**config.mk**
```make
export PLATFORM = asap7
export DESIGN_NAME = uart_instr_link_flat
export DESIGN_NICKNAME = d
export VERILOG_FILES = /design/src/rtl/uart_instr_link_pkg.sv /design/src/rtl/uart_instr_link_if.sv /design/src/rtl/uart_instr_link_rx_byte.sv /design/src/rtl/uart_instr_link.sv /design/src/flat_wrapper.sv
export SDC_FILE = /design/constraint.sdc
export NUM_CORES = 1
export LEC_CHECK = 0
export ABC_CLOCK_PERIOD_IN_PS = 960
export BUFFER_PORTS_ARGS = -buffer_cell BUFx2_ASAP7_75t_R
export CAP_MARGIN = 20
export CELL_PAD_IN_SITES_DETAIL_PLACEMENT = 0
export CELL_PAD_IN_SITES_GLOBAL_PLACEMENT = 1
export CORE_ASPECT_RATIO = 1.25
export CORE_MARGIN = 3
export CORE_UTILIZATION = 45
export CORNER = TC
export CTS_CLUSTER_SIZE = 16
export DETAILED_ROUTE_END_ITERATION = 10
export PLACE_DENSITY = 0.8
export SKIP_LAST_GASP = 1
export SLEW_MARGIN = 20
export SYNTH_ARGS = -nofsm -noshare
export SYNTH_HDL_FRONTEND = slang
export SYNTH_HIERARCHICAL = 1
export SYNTH_MINIMUM_KEEP_SIZE = 0
export SYNTH_SLANG_ARGS = --single-unit
```
**constraint.sdc**
```tcl
# times in ps, capacitances in fF
create_clock -name clk -period 960 [get_ports clk]
set_input_delay 192 -clock clk [delete_from_list [all_inputs] [get_ports clk]]
set_output_delay 192 -clock clk [all_outputs]
set_load 3 [all_outputs]
```
**src/rtl/uart_instr_link_pkg.sv**
```systemverilog
// Shared constants, bit-timing helpers and FSM state encodings for the UART instruction link.
package uart_instr_pkg;

    localparam int BYTES_PER_WORD = 4;

    typedef enum logic [1:0] {
        RX_IDLE  = 2'd0,
        RX_START = 2'd1,
        RX_DATA  = 2'd2,
        RX_STOP  = 2'd3
    } rx_state_e;

    typedef enum logic [1:0] {
        TX_IDLE  = 2'd0,
        TX_START = 2'd1,
        TX_DATA  = 2'd2,
        TX_STOP  = 2'd3
    } tx_state_e;

    function automatic int bit_cycles(input int clk_hz, input int baud);
        return clk_hz / baud;
    endfunction

    function automatic int half_bit(input int bit_len);
        return bit_len / 2;
    endfunction

endpackage

```
**src/rtl/uart_instr_link_if.sv**
```systemverilog
// Host-side signal bundle of the UART instruction link; slave = link, master = host/harness.
// Handshake: tx_start is a level request, accepted only on a cycle where tx_ready is 1.
interface uart_instr_link_if;
    logic        rx;
    logic [31:0] instruction;
    logic        instruction_rcv;
    logic [7:0]  tx_data;
    logic        tx_start;
    logic        tx;
    logic        tx_ready;
    logic [1:0]  rx_state_dbg;
    logic [1:0]  tx_state_dbg;

    modport slave (
        input  rx, tx_data, tx_start,
        output instruction, instruction_rcv, tx, tx_ready, rx_state_dbg, tx_state_dbg
    );

    modport master (
        output rx, tx_data, tx_start,
        input  instruction, instruction_rcv, tx, tx_ready, rx_state_dbg, tx_state_dbg
    );
endinterface

```
**src/rtl/uart_instr_link_rx_byte.sv**
```systemverilog
// 8N1 byte receiver: 2-flop synchronizer, start-bit glitch rejection, centre sampling.
// byte_valid_o / frame_err_o are single-cycle strobes on the stop-bit sample cycle.
module uart_rx_byte
    import uart_instr_pkg::*;
#(
    parameter int BIT_CYCLES = 104
) (
    input  logic       clk,
    input  logic       rst,
    input  logic       rx_i,
    output logic [7:0] byte_o,
    output logic       byte_valid_o,
    output logic       frame_err_o,
    output logic [1:0] state_o
);
    localparam int CW = $clog2(BIT_CYCLES + 1);
    localparam logic [CW-1:0] BIT_LAST  = CW'(BIT_CYCLES - 1);
    localparam logic [CW-1:0] HALF_LAST = CW'(half_bit(BIT_CYCLES) - 1);

    localparam logic [1:0] S_IDLE  = RX_IDLE;
    localparam logic [1:0] S_START = RX_START;
    localparam logic [1:0] S_DATA  = RX_DATA;
    localparam logic [1:0] S_STOP  = RX_STOP;

    logic          rx_meta_q, rx_sync_q, rx_prev_q;
    logic [1:0]    state_q, state_d;
    logic [CW-1:0] cnt_q, cnt_d;
    logic [2:0]    bit_q, bit_d;
    logic [7:0]    shift_q, shift_d;

    always_ff @(posedge clk or posedge rst) begin
        if (rst) begin
            rx_meta_q <= 1'b1;
            rx_sync_q <= 1'b1;
            rx_prev_q <= 1'b1;
        end else begin
            rx_meta_q <= rx_i;
            rx_sync_q <= rx_meta_q;
            rx_prev_q <= rx_sync_q;
        end
    end

    always_comb begin
        state_d      = state_q;
        cnt_d        = cnt_q;
        bit_d        = bit_q;
        shift_d      = shift_q;
        byte_valid_o = 1'b0;
        frame_err_o  = 1'b0;
        case (state_q)
            S_IDLE: begin
                // A falling edge needs a high line first, so a low line after a bad frame never re-arms.
                if (rx_prev_q && !rx_sync_q) begin
                    state_d = S_START;
                    cnt_d   = '0;
                end
            end
            S_START: begin
                if (cnt_q == HALF_LAST) begin
                    cnt_d   = '0;
                    bit_d   = '0;
                    state_d = rx_sync_q ? S_IDLE : S_DATA;
                end else begin
                    cnt_d = cnt_q + 1'b1;
                end
            end
            S_DATA: begin
                if (cnt_q == BIT_LAST) begin
                    cnt_d   = '0;
                    shift_d = {rx_sync_q, shift_q[7:1]};
                    bit_d   = bit_q + 1'b1;
                    if (bit_q == 3'd7) state_d = S_STOP;
                end else begin
                    cnt_d = cnt_q + 1'b1;
                end
            end
            S_STOP: begin
                if (cnt_q == BIT_LAST) begin
                    cnt_d        = '0;
                    state_d      = S_IDLE;
                    byte_valid_o = rx_sync_q;
                    frame_err_o  = !rx_sync_q;
                end else begin
                    cnt_d = cnt_q + 1'b1;
                end
            end
            default: state_d = S_IDLE;
        endcase
    end

    always_ff @(posedge clk or posedge rst) begin
        if (rst) begin
            state_q <= S_IDLE;
            cnt_q   <= '0;
            bit_q   <= '0;
            shift_q <= '0;
        end else begin
            state_q <= state_d;
            cnt_q   <= cnt_d;
            bit_q   <= bit_d;
            shift_q <= shift_d;
        end
    end

    assign byte_o  = shift_q;
    assign state_o = state_q;
endmodule

```
**src/rtl/uart_instr_link.sv**
```systemverilog
// UART instruction link: 4-byte little-endian word receiver plus single-byte transmitter.
// Optional macro UART_INSTR_LINK_RX_TIMEOUT_EN clears a stale partial word after an idle timeout.
module uart_instr_link
    import uart_instr_pkg::*;
#(
    parameter int CLK_HZ           = 12000000,
    parameter int BAUD             = 115200,
    parameter int RX_TIMEOUT_BYTES = 8
) (
    input  logic clk,
    input  logic rst,
    uart_instr_link_if.slave link
);
    localparam int BIT_CYCLES = bit_cycles(CLK_HZ, BAUD);
    localparam int CW = $clog2(BIT_CYCLES + 1);
    localparam logic [CW-1:0] BIT_LAST = CW'(BIT_CYCLES - 1);
    localparam logic [1:0] WORD_LAST = 2'(BYTES_PER_WORD - 1);

    localparam logic [1:0] RXS_IDLE = RX_IDLE;
    localparam logic [1:0] S_IDLE   = TX_IDLE;
    localparam logic [1:0] S_START  = TX_START;
    localparam logic [1:0] S_DATA   = TX_DATA;
    localparam logic [1:0] S_STOP   = TX_STOP;

    logic [7:0] rx_byte;
    logic       rx_byte_valid, rx_frame_err, timeout_hit;
    logic [1:0] rx_state;

    uart_rx_byte #(.BIT_CYCLES(BIT_CYCLES)) u_rx (
        .clk          (clk),
        .rst          (rst),
        .rx_i         (link.rx),
        .byte_o       (rx_byte),
        .byte_valid_o (rx_byte_valid),
        .frame_err_o  (rx_frame_err),
        .state_o      (rx_state)
    );

    logic [1:0]  byte_cnt_q, byte_cnt_d;
    logic [23:0] shadow_q, shadow_d;
    logic [31:0] instr_q, instr_d;
    logic        rcv_q, rcv_d;

    always_comb begin
        byte_cnt_d = byte_cnt_q;
        shadow_d   = shadow_q;
        instr_d    = instr_q;
        rcv_d      = 1'b0;
        if (rx_frame_err) begin
            byte_cnt_d = '0;
        end else if (rx_byte_valid) begin
            if (byte_cnt_q == WORD_LAST) begin
                instr_d    = {rx_byte, shadow_q};
                rcv_d      = 1'b1;
                byte_cnt_d = '0;
            end else begin
                case (byte_cnt_q)
                    2'd0:    shadow_d[7:0]   = rx_byte;
                    2'd1:    shadow_d[15:8]  = rx_byte;
                    default: shadow_d[23:16] = rx_byte;
                endcase
                byte_cnt_d = byte_cnt_q + 1'b1;
            end
        end else if (timeout_hit) begin
            byte_cnt_d = '0;
        end
    end

    always_ff @(posedge clk or posedge rst) begin
        if (rst) begin
            byte_cnt_q <= '0;
            shadow_q   <= '0;
            instr_q    <= '0;
            rcv_q      <= 1'b0;
        end else begin
            byte_cnt_q <= byte_cnt_d;
            shadow_q   <= shadow_d;
            instr_q    <= instr_d;
            rcv_q      <= rcv_d;
        end
    end

`ifdef UART_INSTR_LINK_RX_TIMEOUT_EN
    localparam int TIMEOUT_CYCLES = RX_TIMEOUT_BYTES * 10 * BIT_CYCLES;
    localparam int TW = $clog2(TIMEOUT_CYCLES + 1);

    logic [TW-1:0] to_cnt_q, to_cnt_d;
    logic          to_armed;

    assign to_armed    = (byte_cnt_q != 2'd0) && (rx_state == RXS_IDLE);
    assign timeout_hit = to_armed && (to_cnt_q == TW'(TIMEOUT_CYCLES - 1));

    always_comb begin
        to_cnt_d = '0;
        if (to_armed && !timeout_hit) to_cnt_d = to_cnt_q + 1'b1;
    end

    always_ff @(posedge clk or posedge rst) begin
        if (rst) to_cnt_q <= '0;
        else     to_cnt_q <= to_cnt_d;
    end
`else
    logic unused_timeout_cfg;
    assign unused_timeout_cfg = |RX_TIMEOUT_BYTES;
    assign timeout_hit        = 1'b0;
`endif

    logic [1:0]    tx_state_q, tx_state_d;
    logic [CW-1:0] tx_cnt_q, tx_cnt_d;
    logic [2:0]    tx_bit_q, tx_bit_d;
    logic [7:0]    tx_shift_q, tx_shift_d;
    logic          tx_q, tx_d, tx_ready_q, tx_ready_d;

    always_comb begin
        tx_state_d = tx_state_q;
        tx_cnt_d   = tx_cnt_q;
        tx_bit_d   = tx_bit_q;
        tx_shift_d = tx_shift_q;
        tx_d       = tx_q;
        tx_ready_d = tx_ready_q;
        case (tx_state_q)
            S_IDLE: begin
                if (link.tx_start) begin
                    tx_shift_d = link.tx_data;
                    tx_state_d = S_START;
                    tx_cnt_d   = '0;
                    tx_d       = 1'b0;
                    tx_ready_d = 1'b0;
                end
            end
            S_START: begin
                if (tx_cnt_q == BIT_LAST) begin
                    tx_cnt_d   = '0;
                    tx_bit_d   = '0;
                    tx_d       = tx_shift_q[0];
                    tx_shift_d = {1'b0, tx_shift_q[7:1]};
                    tx_state_d = S_DATA;
                end else begin
                    tx_cnt_d = tx_cnt_q + 1'b1;
                end
            end
            S_DATA: begin
                if (tx_cnt_q == BIT_LAST) begin
                    tx_cnt_d = '0;
                    if (tx_bit_q == 3'd7) begin
                        tx_d       = 1'b1;
                        tx_state_d = S_STOP;
                    end else begin
                        tx_d       = tx_shift_q[0];
                        tx_shift_d = {1'b0, tx_shift_q[7:1]};
                        tx_bit_d   = tx_bit_q + 1'b1;
                    end
                end else begin
                    tx_cnt_d = tx_cnt_q + 1'b1;
                end
            end
            S_STOP: begin
                if (tx_cnt_q == BIT_LAST) begin
                    tx_cnt_d   = '0;
                    tx_state_d = S_IDLE;
                    tx_ready_d = 1'b1;
                end else begin
                    tx_cnt_d = tx_cnt_q + 1'b1;
                end
            end
            default: tx_state_d = S_IDLE;
        endcase
    end

    always_ff @(posedge clk or posedge rst) begin
        if (rst) begin
            tx_state_q <= S_IDLE;
            tx_cnt_q   <= '0;
            tx_bit_q   <= '0;
            tx_shift_q <= '0;
            tx_q       <= 1'b1;
            tx_ready_q <= 1'b1;
        end else begin
            tx_state_q <= tx_state_d;
            tx_cnt_q   <= tx_cnt_d;
            tx_bit_q   <= tx_bit_d;
            tx_shift_q <= tx_shift_d;
            tx_q       <= tx_d;
            tx_ready_q <= tx_ready_d;
        end
    end

    assign link.instruction     = instr_q;
    assign link.instruction_rcv = rcv_q;
    assign link.tx              = tx_q;
    assign link.tx_ready        = tx_ready_q;
    assign link.rx_state_dbg    = rx_state;
    assign link.tx_state_dbg    = tx_state_q;
endmodule

```
**src/flat_wrapper.sv**
```systemverilog
// flat-port wrapper written by rule: the top's interface ports become plain ports
module uart_instr_link_flat import uart_instr_pkg::*;
#(
    parameter int CLK_HZ           = 12000000,
    parameter int BAUD             = 115200,
    parameter int RX_TIMEOUT_BYTES = 8
)
  (clk, rst, link_rx, link_tx_data, link_tx_start, link_instruction, link_instruction_rcv, link_tx, link_tx_ready, link_rx_state_dbg, link_tx_state_dbg);
  uart_instr_link_if link_i ();
  input  logic clk;
  input  logic rst;
  input wire logic [$bits(link_i.rx)-1:0] link_rx;
  input wire logic [$bits(link_i.tx_data)-1:0] link_tx_data;
  input wire logic [$bits(link_i.tx_start)-1:0] link_tx_start;
  output wire logic [$bits(link_i.instruction)-1:0] link_instruction;
  output wire logic [$bits(link_i.instruction_rcv)-1:0] link_instruction_rcv;
  output wire logic [$bits(link_i.tx)-1:0] link_tx;
  output wire logic [$bits(link_i.tx_ready)-1:0] link_tx_ready;
  output wire logic [$bits(link_i.rx_state_dbg)-1:0] link_rx_state_dbg;
  output wire logic [$bits(link_i.tx_state_dbg)-1:0] link_tx_state_dbg;
  assign link_i.rx = link_rx;
  assign link_i.tx_data = link_tx_data;
  assign link_i.tx_start = link_tx_start;
  assign link_instruction = link_i.instruction;
  assign link_instruction_rcv = link_i.instruction_rcv;
  assign link_tx = link_i.tx;
  assign link_tx_ready = link_i.tx_ready;
  assign link_rx_state_dbg = link_i.rx_state_dbg;
  assign link_tx_state_dbg = link_i.tx_state_dbg;
  uart_instr_link #(.CLK_HZ(CLK_HZ), .BAUD(BAUD), .RX_TIMEOUT_BYTES(RX_TIMEOUT_BYTES)) u_core (.clk(clk), .rst(rst), .link(link_i));
endmodule
```
==> results by stage, run 1 <==
Placed design:
- The cell area after placement is 81.5 µm².
- The final weighted congestion in routability-driven placement is 0.511.
- The detailed-placement wirelength estimate is 945 µm.
- The quantity of I/O buffers inserted on ports is 50.

Power:
- Net switching is 37.4% of the power.
- The analysis attributes to cell leakage a power of 63.6 nW.
- In this run, the combinational gates consume 29.4% of the power.
- Registers are responsible for 45.2% of the overall power.
- The worst supply voltage drop on vdd is 2.39 mV.
- In this run, the clock network consumes 25.4% of the power.
- The total power consumption of the routed design is 0.000270 W.
- The internal power of the cells totals 0.000169 W.
- The switching component of the power is ~0.0001 W.
- The power density over cell area is between 3000 and 4000 nW/µm².

STA:
- The worst path needs 464 ps of the cycle, external delays included.
- The final cycle utilization of the critical path is 48.3%.
- The highest achievable clock rate is 2150 MHz.
- The worst-case clock skew is between 4 and 5 ps.
- The final count of pins violating max slew is 0.
- Setup total negative slack on the finished layout was measured at 0 ps.
- Setup repair after global routing left no endpoint under its margin.
- The final hold violation count is 0.
- The worst-margin pin slew is 202 ps.
- Setup violations remaining at the end of the flow were counted as 0.
- Headroom to the max-slew limit came out at 36.8%.

Clock tree:
- The clock-pin transition on the worst setup and hold timing paths is 29 ps.
- The number of sinks handled by clock tree synthesis is approximately 100.
- The clock passes through at most 2 buffers.
- In this run, post-CTS hold repair placed 0 buffers.
- Buffers inserted during clock tree synthesis total 9.
- The number of instances resized during post-cts repair is 0.
- In this run the number of H-tree levels came out at 3.
- The TritonCTS clock tree is built.
- The later pin in the worst-skew pair is clocked with a latency of approximately 66 ps.
- The cell chosen for the clock root is BUFx4.
- The post-CTS setup-driven buffer insertion count is 0.

Detailed routing:
- The detailed router used layers up to and including M5.
- The post-detailed-route wirelength per cell is 1.78 µm.
- The routed length on M2 is 502 µm.
- For this run, design rule violations remaining after detail routing come to 0.
- In the routed layout, each cell is associated on average with a via count of about 6.1.
- The detailed router's first-iteration violation count is 102.
- The count of nets left with antenna violations once routing finished came out at 0.
- The sum of M3 wire segment lengths after detailed routing is 666 µm.
- The via total after detailed routing is 4415.
- The routed wire length is 1280 µm.
- The iteration count of the initial detailed-routing pass is 4.
- The M4 wire length is 78 µm.

Die:
- In this run the core area contains 51 standard-cell rows.
- The floorplan die height is a little over 20 µm.
- The floorplan core area is 155 µm².
- The initial cell density of the core is 46.4%.
- From left edge to right edge, the die measures roughly 17 µm.
- In this run the count of I/O pins placed on the die edge is 51.
- The floorplan step defined a die boundary enclosing 349 µm².

Final layout:
- The area growth from synthesis to layout is 16.1%.
- The number of diodes added for antenna fixing is 0.
- The post-route netlist has 32.8% of its cells at a drive strength greater than 1.
- The final net count is 627.
- With fillers left out, the area of the finished cells amounts to 83.8 µm².

Critical path:
- At the worst endpoint, the arrival time is 514 ps.
- The worst endpoint required time is 1010 ps.
- The worst setup path is launched from a flip-flop.
- The kind of capture point of the worst setup path is a flip-flop.
- The most critical setup path has its startpoint at u_core/u_rx/cnt_q[0]$_DFFE_PP0P_.
- The type of the worst setup path is flip-flop to flip-flop.
- The startpoint of the lowest-slack register-to-register path is u_core/u_rx/cnt_q[0]$_DFFE_PP0P_.
- Along the worst path, the maximum fanout reaches 27.

Yosys:
- The number of warnings printed during yosys synthesis is 34.
- Sequential elements use 54.7% of the synthesized area.
- After synthesis, the netlist uses 37 different library cells.
- The post-synthesis sequential element count is 104.
- The synthesized design devotes to its leading area cell type 54.7% of total area.
- In the post-synthesis netlist, the biggest area contributors are DFFASRHQNx1 55%, OA21x2 12%, NAND2x1 8.7%, INVx1 3.8%, OR3x1 2.9%.
- The post-synth design cell area is 72.1 µm².
- The biggest area contributor in the post-synthesis netlist is DFFASRHQNx1.
- In this run the mean area of a mapped cell was 0.153 µm².
- The number of instances in the synthesized netlist is 470.

Hold path:
- The path class of the tightest hold or removal check is flip-flop to flip-flop.
- The worst hold path begins at u_core/u_rx/rx_meta_q$_DFF_PP1_.

Outcome:
- The flow ran to the end, and the final reports show no timing, DRC or antenna violations.

Global routing:
- The first global-routing pass estimated 2110 µm of wire.
- The total overflow reported by the global router is 0.
- Entering global routing, the biggest net connects 58 pins.
- The overall fraction of global-route tracks in use is 4.57%.
- The number of global-route vias before repair is 4138.

Flow run:
- Across the run, the number of max-cap violations was 0.
==> critical path, cell delays in order, from the launching register on <==
cell	delay, ps
DFFASRHQNx1	77
OR2x6	38
OR5x1	49
OR3x1	37
NOR2x1	18
INVx1	15
NAND2x1	22
OR3x1	43
INVx2	34
BUFx16f	36
BUFx16f	28
NAND2x1	15
OA21x2	23
==> synth_stat cells, drive strengths merged <==
library cell,count
AND2,8
AND3,8
AND4,2
AND5,1
AO21,9
AO22,1
AO221,2
AO32,1
AOI21,6
AOI211,1
BUF,21
DFFASRHQN,104
INV,67
NAND2,72
NOR2,6
NOR3,5
OA21,86
OA211,3
OAI21,8
OAI22,2
OR2,19
OR3,24
OR4,3
OR5,3
TIEHI,2
XNOR2,3
XOR2,3
==> sequential cells by signal, indices dropped and copies added, names as in the netlist <==
register	flops
u_core/link.instruction	32
u_core/shadow_q	24
u_core/tx_shift_q	8
u_core/u_rx/byte_o	8
u_core/tx_cnt_q	7
u_core/u_rx/cnt_q	7
u_core/tx_bit_q	3
u_core/u_rx/bit_q	3
u_core/byte_cnt_q	2
u_core/link.tx_state_dbg	2
u_core/u_rx/state_o	2
u_core/link.instruction_rcv	1
u_core/link.tx	1
u_core/link.tx_ready	1
u_core/u_rx/rx_meta_q	1
u_core/u_rx/rx_prev_q	1
u_core/u_rx/rx_sync_q	1
==> logic make-up after synthesis <==
family,count (synthesis),synth area share [%]
AO/OA/AOI/OAI,119,17.4
AND/OR/NAND/NOR,151,19.7
XOR/XNOR,6,1.33
flip-flops,104,54.7
buffers and inverters,88,6.69
other,2,0.121
==> power groups by stage <==
| stage | clock [W] | combinational [W] | sequential [W] |
|---|---|---|---|
| floorplan | 0 | 0.0000786 | 0.000120 |
| detailed placement | 0 | 0.0000794 | 0.000125 |
| global placement | 0 | 0.0000783 | 0.000124 |
| global route | 0.0000739 | 0.0000838 | 0.000123 |
| finish | 0.0000685 | 0.0000792 | 0.000122 |
| CTS | 0.0000698 | 0.0000797 | 0.000122 |
==> routing by layer <==
layer	track usage, %	up-vias
M7	0	-
M6	0	0
M5	1.35	0
M4	1.72	42
M3	9.41	157
M2	9.73	2518
M1	-	1698
==> layout make-up <==
type	count	area [µm²]
clock buffer	11	1.30
clock inverter	4	0.335
fill	825	71.6
inverter	67	3.02
multi-input combinational	276	27.8
sequential	104	39.4
tap	102	2.97
tie	104	4.55
timing repair buffer	53	4.37
==> through the flow <==
| stage | hold WS, ps | instances | setup slack, ps | util, % |
|---|---|---|---|---|
| after CTS | 45.8 | 719 | 471 | 53.5 |
| final | 46.0 | 721 | 496 | 53.9 |
| after floorplan | 46.6 | 572 | 457 | - |
| after global routing | 48.1 | 721 | 480 | 53.9 |
| after global placement | 47.2 | 704 | 482 | 52.4 |
| after detailed placement | 47.2 | 704 | 475 | 52.4 |
==> cells in the final DEF (no fill, tap or decap), types with 2 or more instances in the layout <==
| master | count |
|---|---|
| AND2x2 | 8 |
| AND3x1 | 7 |
| AO21x1 | 8 |
| AOI21x1 | 6 |
| BUFx16f | 2 |
| BUFx2 | 50 |
| BUFx4 | 9 |
| DFFASRHQNx1 | 104 |
| INVx1 | 61 |
| INVx2 | 6 |
| INVx4 | 3 |
| NAND2x1 | 72 |
| NOR2x1 | 5 |
| NOR3x1 | 4 |
| OA211x2 | 3 |
| OA21x2 | 86 |
| OAI21x1 | 8 |
| OAI22x1 | 2 |
| OR2x2 | 18 |
| OR3x1 | 24 |
| OR4x1 | 3 |
| OR5x1 | 3 |
| TIEHIx1 | 104 |
| XNOR2x2 | 3 |
| XOR2x2 | 3 |
==> worst paths after layout <==
| check | end | slack (ps) | cells past startpoint |
|---|---|---|---|
| setup / recovery | u_core/link.instruction[11]$_DFFE_PP0P_ | 496 | 12 |
| hold / removal | u_core/u_rx/rx_sync_q$_DFF_PP1_ | 46 | 1 |
| setup reg to reg | u_core/link.instruction[11]$_DFFE_PP0P_ | 496 | 12 |
| hold reg to reg | u_core/u_rx/rx_sync_q$_DFF_PP1_ | 46 | 1 |
| max in group asynchronous | u_core/byte_cnt_q[1]$_DFFE_PP0P_ | 673 | 3 |
| min in group asynchronous | u_core/tx_cnt_q[0]$_DFFE_PP0P_ | 144 | 2 |
Power figures use the tool's default switching activity.
==> run 2: changes to the inputs <==
- ABC_AREA: unset -> 1
- ABC_CLOCK_PERIOD_IN_PS: 960 -> 410
- CORE_UTILIZATION: 45 -> 44
- PLACE_DENSITY: 0.8 -> 0.82
- clock period: 960 -> 410 ps (I/O delays scaled with it)
==> results by stage, run 2 <==
Outcome:
- The flow ran to the end, and the final reports show no timing, DRC or antenna violations.

Yosys:
- The most common cell in the netlist is DFFASRHQNx1.
- Sorting the synthesized cells by area gives the leading types as DFFASRHQNx1 52%, NOR2x1 7.9%, NAND2x1 7.5%, AO21x1 6.4%, INVx1 5.3%.
- The share of synthesized cell area in full adder, half adder and majority cells is 0% (unchanged).
- The largest area contributor in the netlist is DFFASRHQNx1.
- The area fraction of the dominant cell type after synthesis is 51.7% (-2.9 points).
- The share of the synthesized area in compound gates (AO/OA/AOI/OAI) was 16.9% (-0.54 points).
- The per-instance average area after synthesis is 0.143 µm² (-6.6%).
- The number of warnings printed during yosys synthesis was 34 (unchanged).
- The simple-gate share of the synthesized area is 22.0% (+2.3 points).
- The post-synth design cell area was 76.2 µm² (+5.7%).
- Among all flip-flop cells after synthesis, the most frequent one is DFFASRHQNx1.
- The unique cell type count in the Yosys netlist is 31 (-16%).
- The proportion of synthesized chip area in sequential cells is 51.7% (-2.9 points).
- The post-synthesis async set-or-reset flop share is 100% (unchanged).
- The share of the synthesized netlist area taken by xor and xnor gates is 1.68% (+0.35 points).
- The commonest cells after synthesis are 104 x DFFASRHQNx1, 92 x INVx1, 69 x NOR2x1, 65 x NAND2x1, 56 x AO21x1.
- The main combinational cell family by area after synthesis is simple AND/OR/NAND/NOR gates.
- The post-synthesis sequential element count came to 104 (unchanged).
- The number of instances in the synthesized netlist is 532 (+13%).

Final layout:
- The flip-flop count of the largest register after layout is 32 (unchanged).
- The final net count came to 699 (+11%).
- The number of inserted filler cells in the final layout was 888 (+7.6%).
- The area growth from synthesis to layout is 16.8%.
- The final standard cell utilization of the core is 53.1% (-0.77 points).
- The filler-free cell count of the finished design came to 798 (+11%).
- The fraction of layout instances using a drive strength above 1 is 21.5% (-11 points).
- The library cells used most frequently in the layout, excluding fill and tap cells, are 104 x DFFASRHQNx1, 104 x TIEHIx1, 91 x INVx1, 69 x NOR2x1, 65 x NAND2x1.
- The number of diodes added for antenna fixing came to 0 (unchanged).

Critical path:
- The buffering stage count on the worst path with inverters included is 2 (-2).
- The highest cell delay on the worst timing path is 83 ps (+6 ps).
- The kind of capture point of the worst setup path is a flip-flop.
- By startpoint and endpoint, the worst setup path is classified as flip-flop to flip-flop.
- Among the stages of the critical path, the cell type that occurs most often is NOR2x2.
- The nature of the critical path startpoint is a flip-flop.
- The slowest stage of the critical path belongs to the cell DFFASRHQNx1.
- The worst setup slack for register-to-register paths is 20 ps (-476 ps).
- The maximum net fanout on the critical path came to 65 (+140%).
- The worst endpoint data arrival time was 440 ps (-74 ps).
- The worst endpoint required time came to 460 ps (-550 ps).
- The critical path's top delay family is simple AND/OR/NAND/NOR gates.
- Walking the worst path, the cells encountered are NOR2x2 > NAND2x2 > NOR2x2 > AND4x2 > INVx1 > AND2x2 > AND3x1 > BUFx10 > NAND2x1 > OA21x2.

Die:
- The row count is 53 (+3.9%).
- The floorplan core area is 168 µm² (+7.9%).
- The die area is 368 µm² (+5.5%).
- The number of I/O pins is 51 (unchanged).
- The width of the die is 17.8 µm (+2.6%).
- The initial cell density of the core is 45.5% (-0.95 points).
- The floorplan die height was 20.7 µm (+2.8%).

Detailed routing:
- The routed wire length was 1350 µm (+5.2%).
- The iteration count of the initial detailed-routing pass came to 3 (-1).
- The detailed-route DRC error count is 0 (unchanged).
- The final antenna-violating net count is 0 (unchanged).
- The post-detailed-route wirelength per cell is 1.69 µm (-4.9%).
- The number of vias per cell is 5.87 (-4.1%).
- The detailed router's first-iteration violation count is 116 (+14%).
- The via total after detailed routing came to 4685 (+6.1%).

Clock tree:
- The cell chosen for the clock root is BUFx4.
- The number of buffers between clock root and the deepest sink is 2 (unchanged).
- The TritonCTS clock tree is built.
- The number of instances resized during post-cts repair was 0 (unchanged).
- The insertion delay to the later sink of the worst-skew pair is 68 ps (+2 ps).
- The clock-pin transition on the worst setup and hold timing paths is 31 ps (+3 ps).
- The post-CTS setup-driven buffer insertion count is 0 (unchanged).
- The CTS buffer count is 9 (unchanged).
- The number of sinks handled by clock tree synthesis came to 104 (unchanged).
- The H-tree depth is 3 (unchanged).
- The hold-fix buffer count after cts is 0 (unchanged).

STA:
- The worst hold-check slack is 11.0 ps (-35.0 ps).
- The number of endpoints failing setup at the final stage came to 0 (unchanged).
- Setup repair after global routing left no endpoint under its margin.
- The highest achievable clock rate is 2560 MHz (+19%).
- The final cycle utilization of the critical path was 95.2% (+47 points).
- The tightest slew margin relative to the limit is 56.0% (+19 points).
- The total negative slack was 0 ps (unchanged).
- The final count of pins violating max slew came to 0 (unchanged).
- The worst-case clock skew came to 5.33 ps (+1.01 ps).
- The shortest clock period the worst path allows after layout is 390 ps (-73.8 ps).
- The final hold violation count was 0 (unchanged).
- The worst-margin pin slew was 141 ps (-61.6 ps).

Placed design:
- The number of placed instances, taps included came to 782 (+11%).
- The detailed-placement wirelength estimate came to 1010 µm (+7.1%).
- The quantity of I/O buffers inserted on ports is 50 (unchanged).
- The final weighted congestion in routability-driven placement is 0.518 (+1.3%).

Flow run:
- The number of max-capacitance violations reported is 0 (unchanged).

Power:
- The worst supply voltage drop on vdd is 2.68 mV (+12%).
- The power density over cell area is 7320 nW/µm² (+130%).
- The static leakage power is 63.7 nW (+0.22%).

Global routing:
- The total overflow reported by the global router is 0 (unchanged).
- The overall fraction of global-route tracks in use is 4.49% (-0.077 points).
- The pin count of the biggest net entering global routing came to 66 (+14%).
- The first-pass GRT wire length is 2210 µm (+4.5%).
- The number of global-route vias before repair came to 4396 (+6.2%).

Hold path:
- The path category of the worst min-delay check is input pin to flip-flop.
[run 2: cell types whose count changed in the layout (fill, tap and decap cells not counted), moves of 24 or more]
cell,change
AO21x1,+48
INVx1,+30
OA21x2,-55
NOR2x1,+64
OR3x1,-24
[run 2: stage by stage]
stage,total power [W],area (µm²),setup WS [ps]
after floorplan,0.000464,80.7,16.8
after global placement,0.000487,86.9,64.1
after detailed placement,0.000490,86.9,55.9
after CTS,0.000658,89.1,49.4
after global routing,0.000679,89.1,20.0
final,0.000652,89.1,19.8
[run 2: logic make-up (layout without fill, tap and decap cells)]
logic type      after synthesis  after routing
simple gates                179            179
buf+inv                     111            169
flops                       104            104
other cells                   2            104
compound gates              128            128
xor+xnor                      8              8
[run 2: final timing paths]
check | startpoint | end | cells past startpoint
max | u_core/u_rx/cnt_q[0]$_DFFE_PP0P_ | u_core/link.instruction[6]$_DFFE_PP0P_ | 10
min | link_rx | u_core/u_rx/rx_meta_q$_DFF_PP1_ | 1
max reg2reg | u_core/u_rx/cnt_q[0]$_DFFE_PP0P_ | u_core/link.instruction[6]$_DFFE_PP0P_ | 10
min reg2reg | u_core/u_rx/rx_meta_q$_DFF_PP1_ | u_core/u_rx/rx_sync_q$_DFF_PP1_ | 1
max in group asynchronous | rst | u_core/shadow_q[16]$_DFFE_PP0P_ | 3
min in group asynchronous | rst | u_core/tx_cnt_q[6]$_DFFE_PP0P_ | 2
[run 2: per-layer routing]
metal | track usage (%) | wire [µm]
M2 | 9.98 | 550
M3 | 9.25 | 690
M4 | 1.42 | 78
M5 | 1.11 | 31
M6 | 0 | 0
M7 | 0 | 0
[run 2: report_power, final]
| group | switching (W) | internal (W) | leakage [nW] |
|---|---|---|---|
| clock network | 0.000108 | 0.0000615 | 2.18 |
| registers | 0.0000317 | 0.000231 | 15.4 |
| logic | 0.000130 | 0.0000892 | 46.2 |
[run 2: area by class of cell]
type                    instances  area (µm²)  area share (%)
multi-input cells             315        31.0            34.8
inverters                      97        4.46            5.01
clock inverters                 5       0.991            1.11
repair buffers                 56        4.40            4.94
flip-flops and latches        104        39.4            44.3
clock buffers                  11        1.20            1.34
well taps                     106        3.09            3.47
tie cells                     104        4.55            5.11
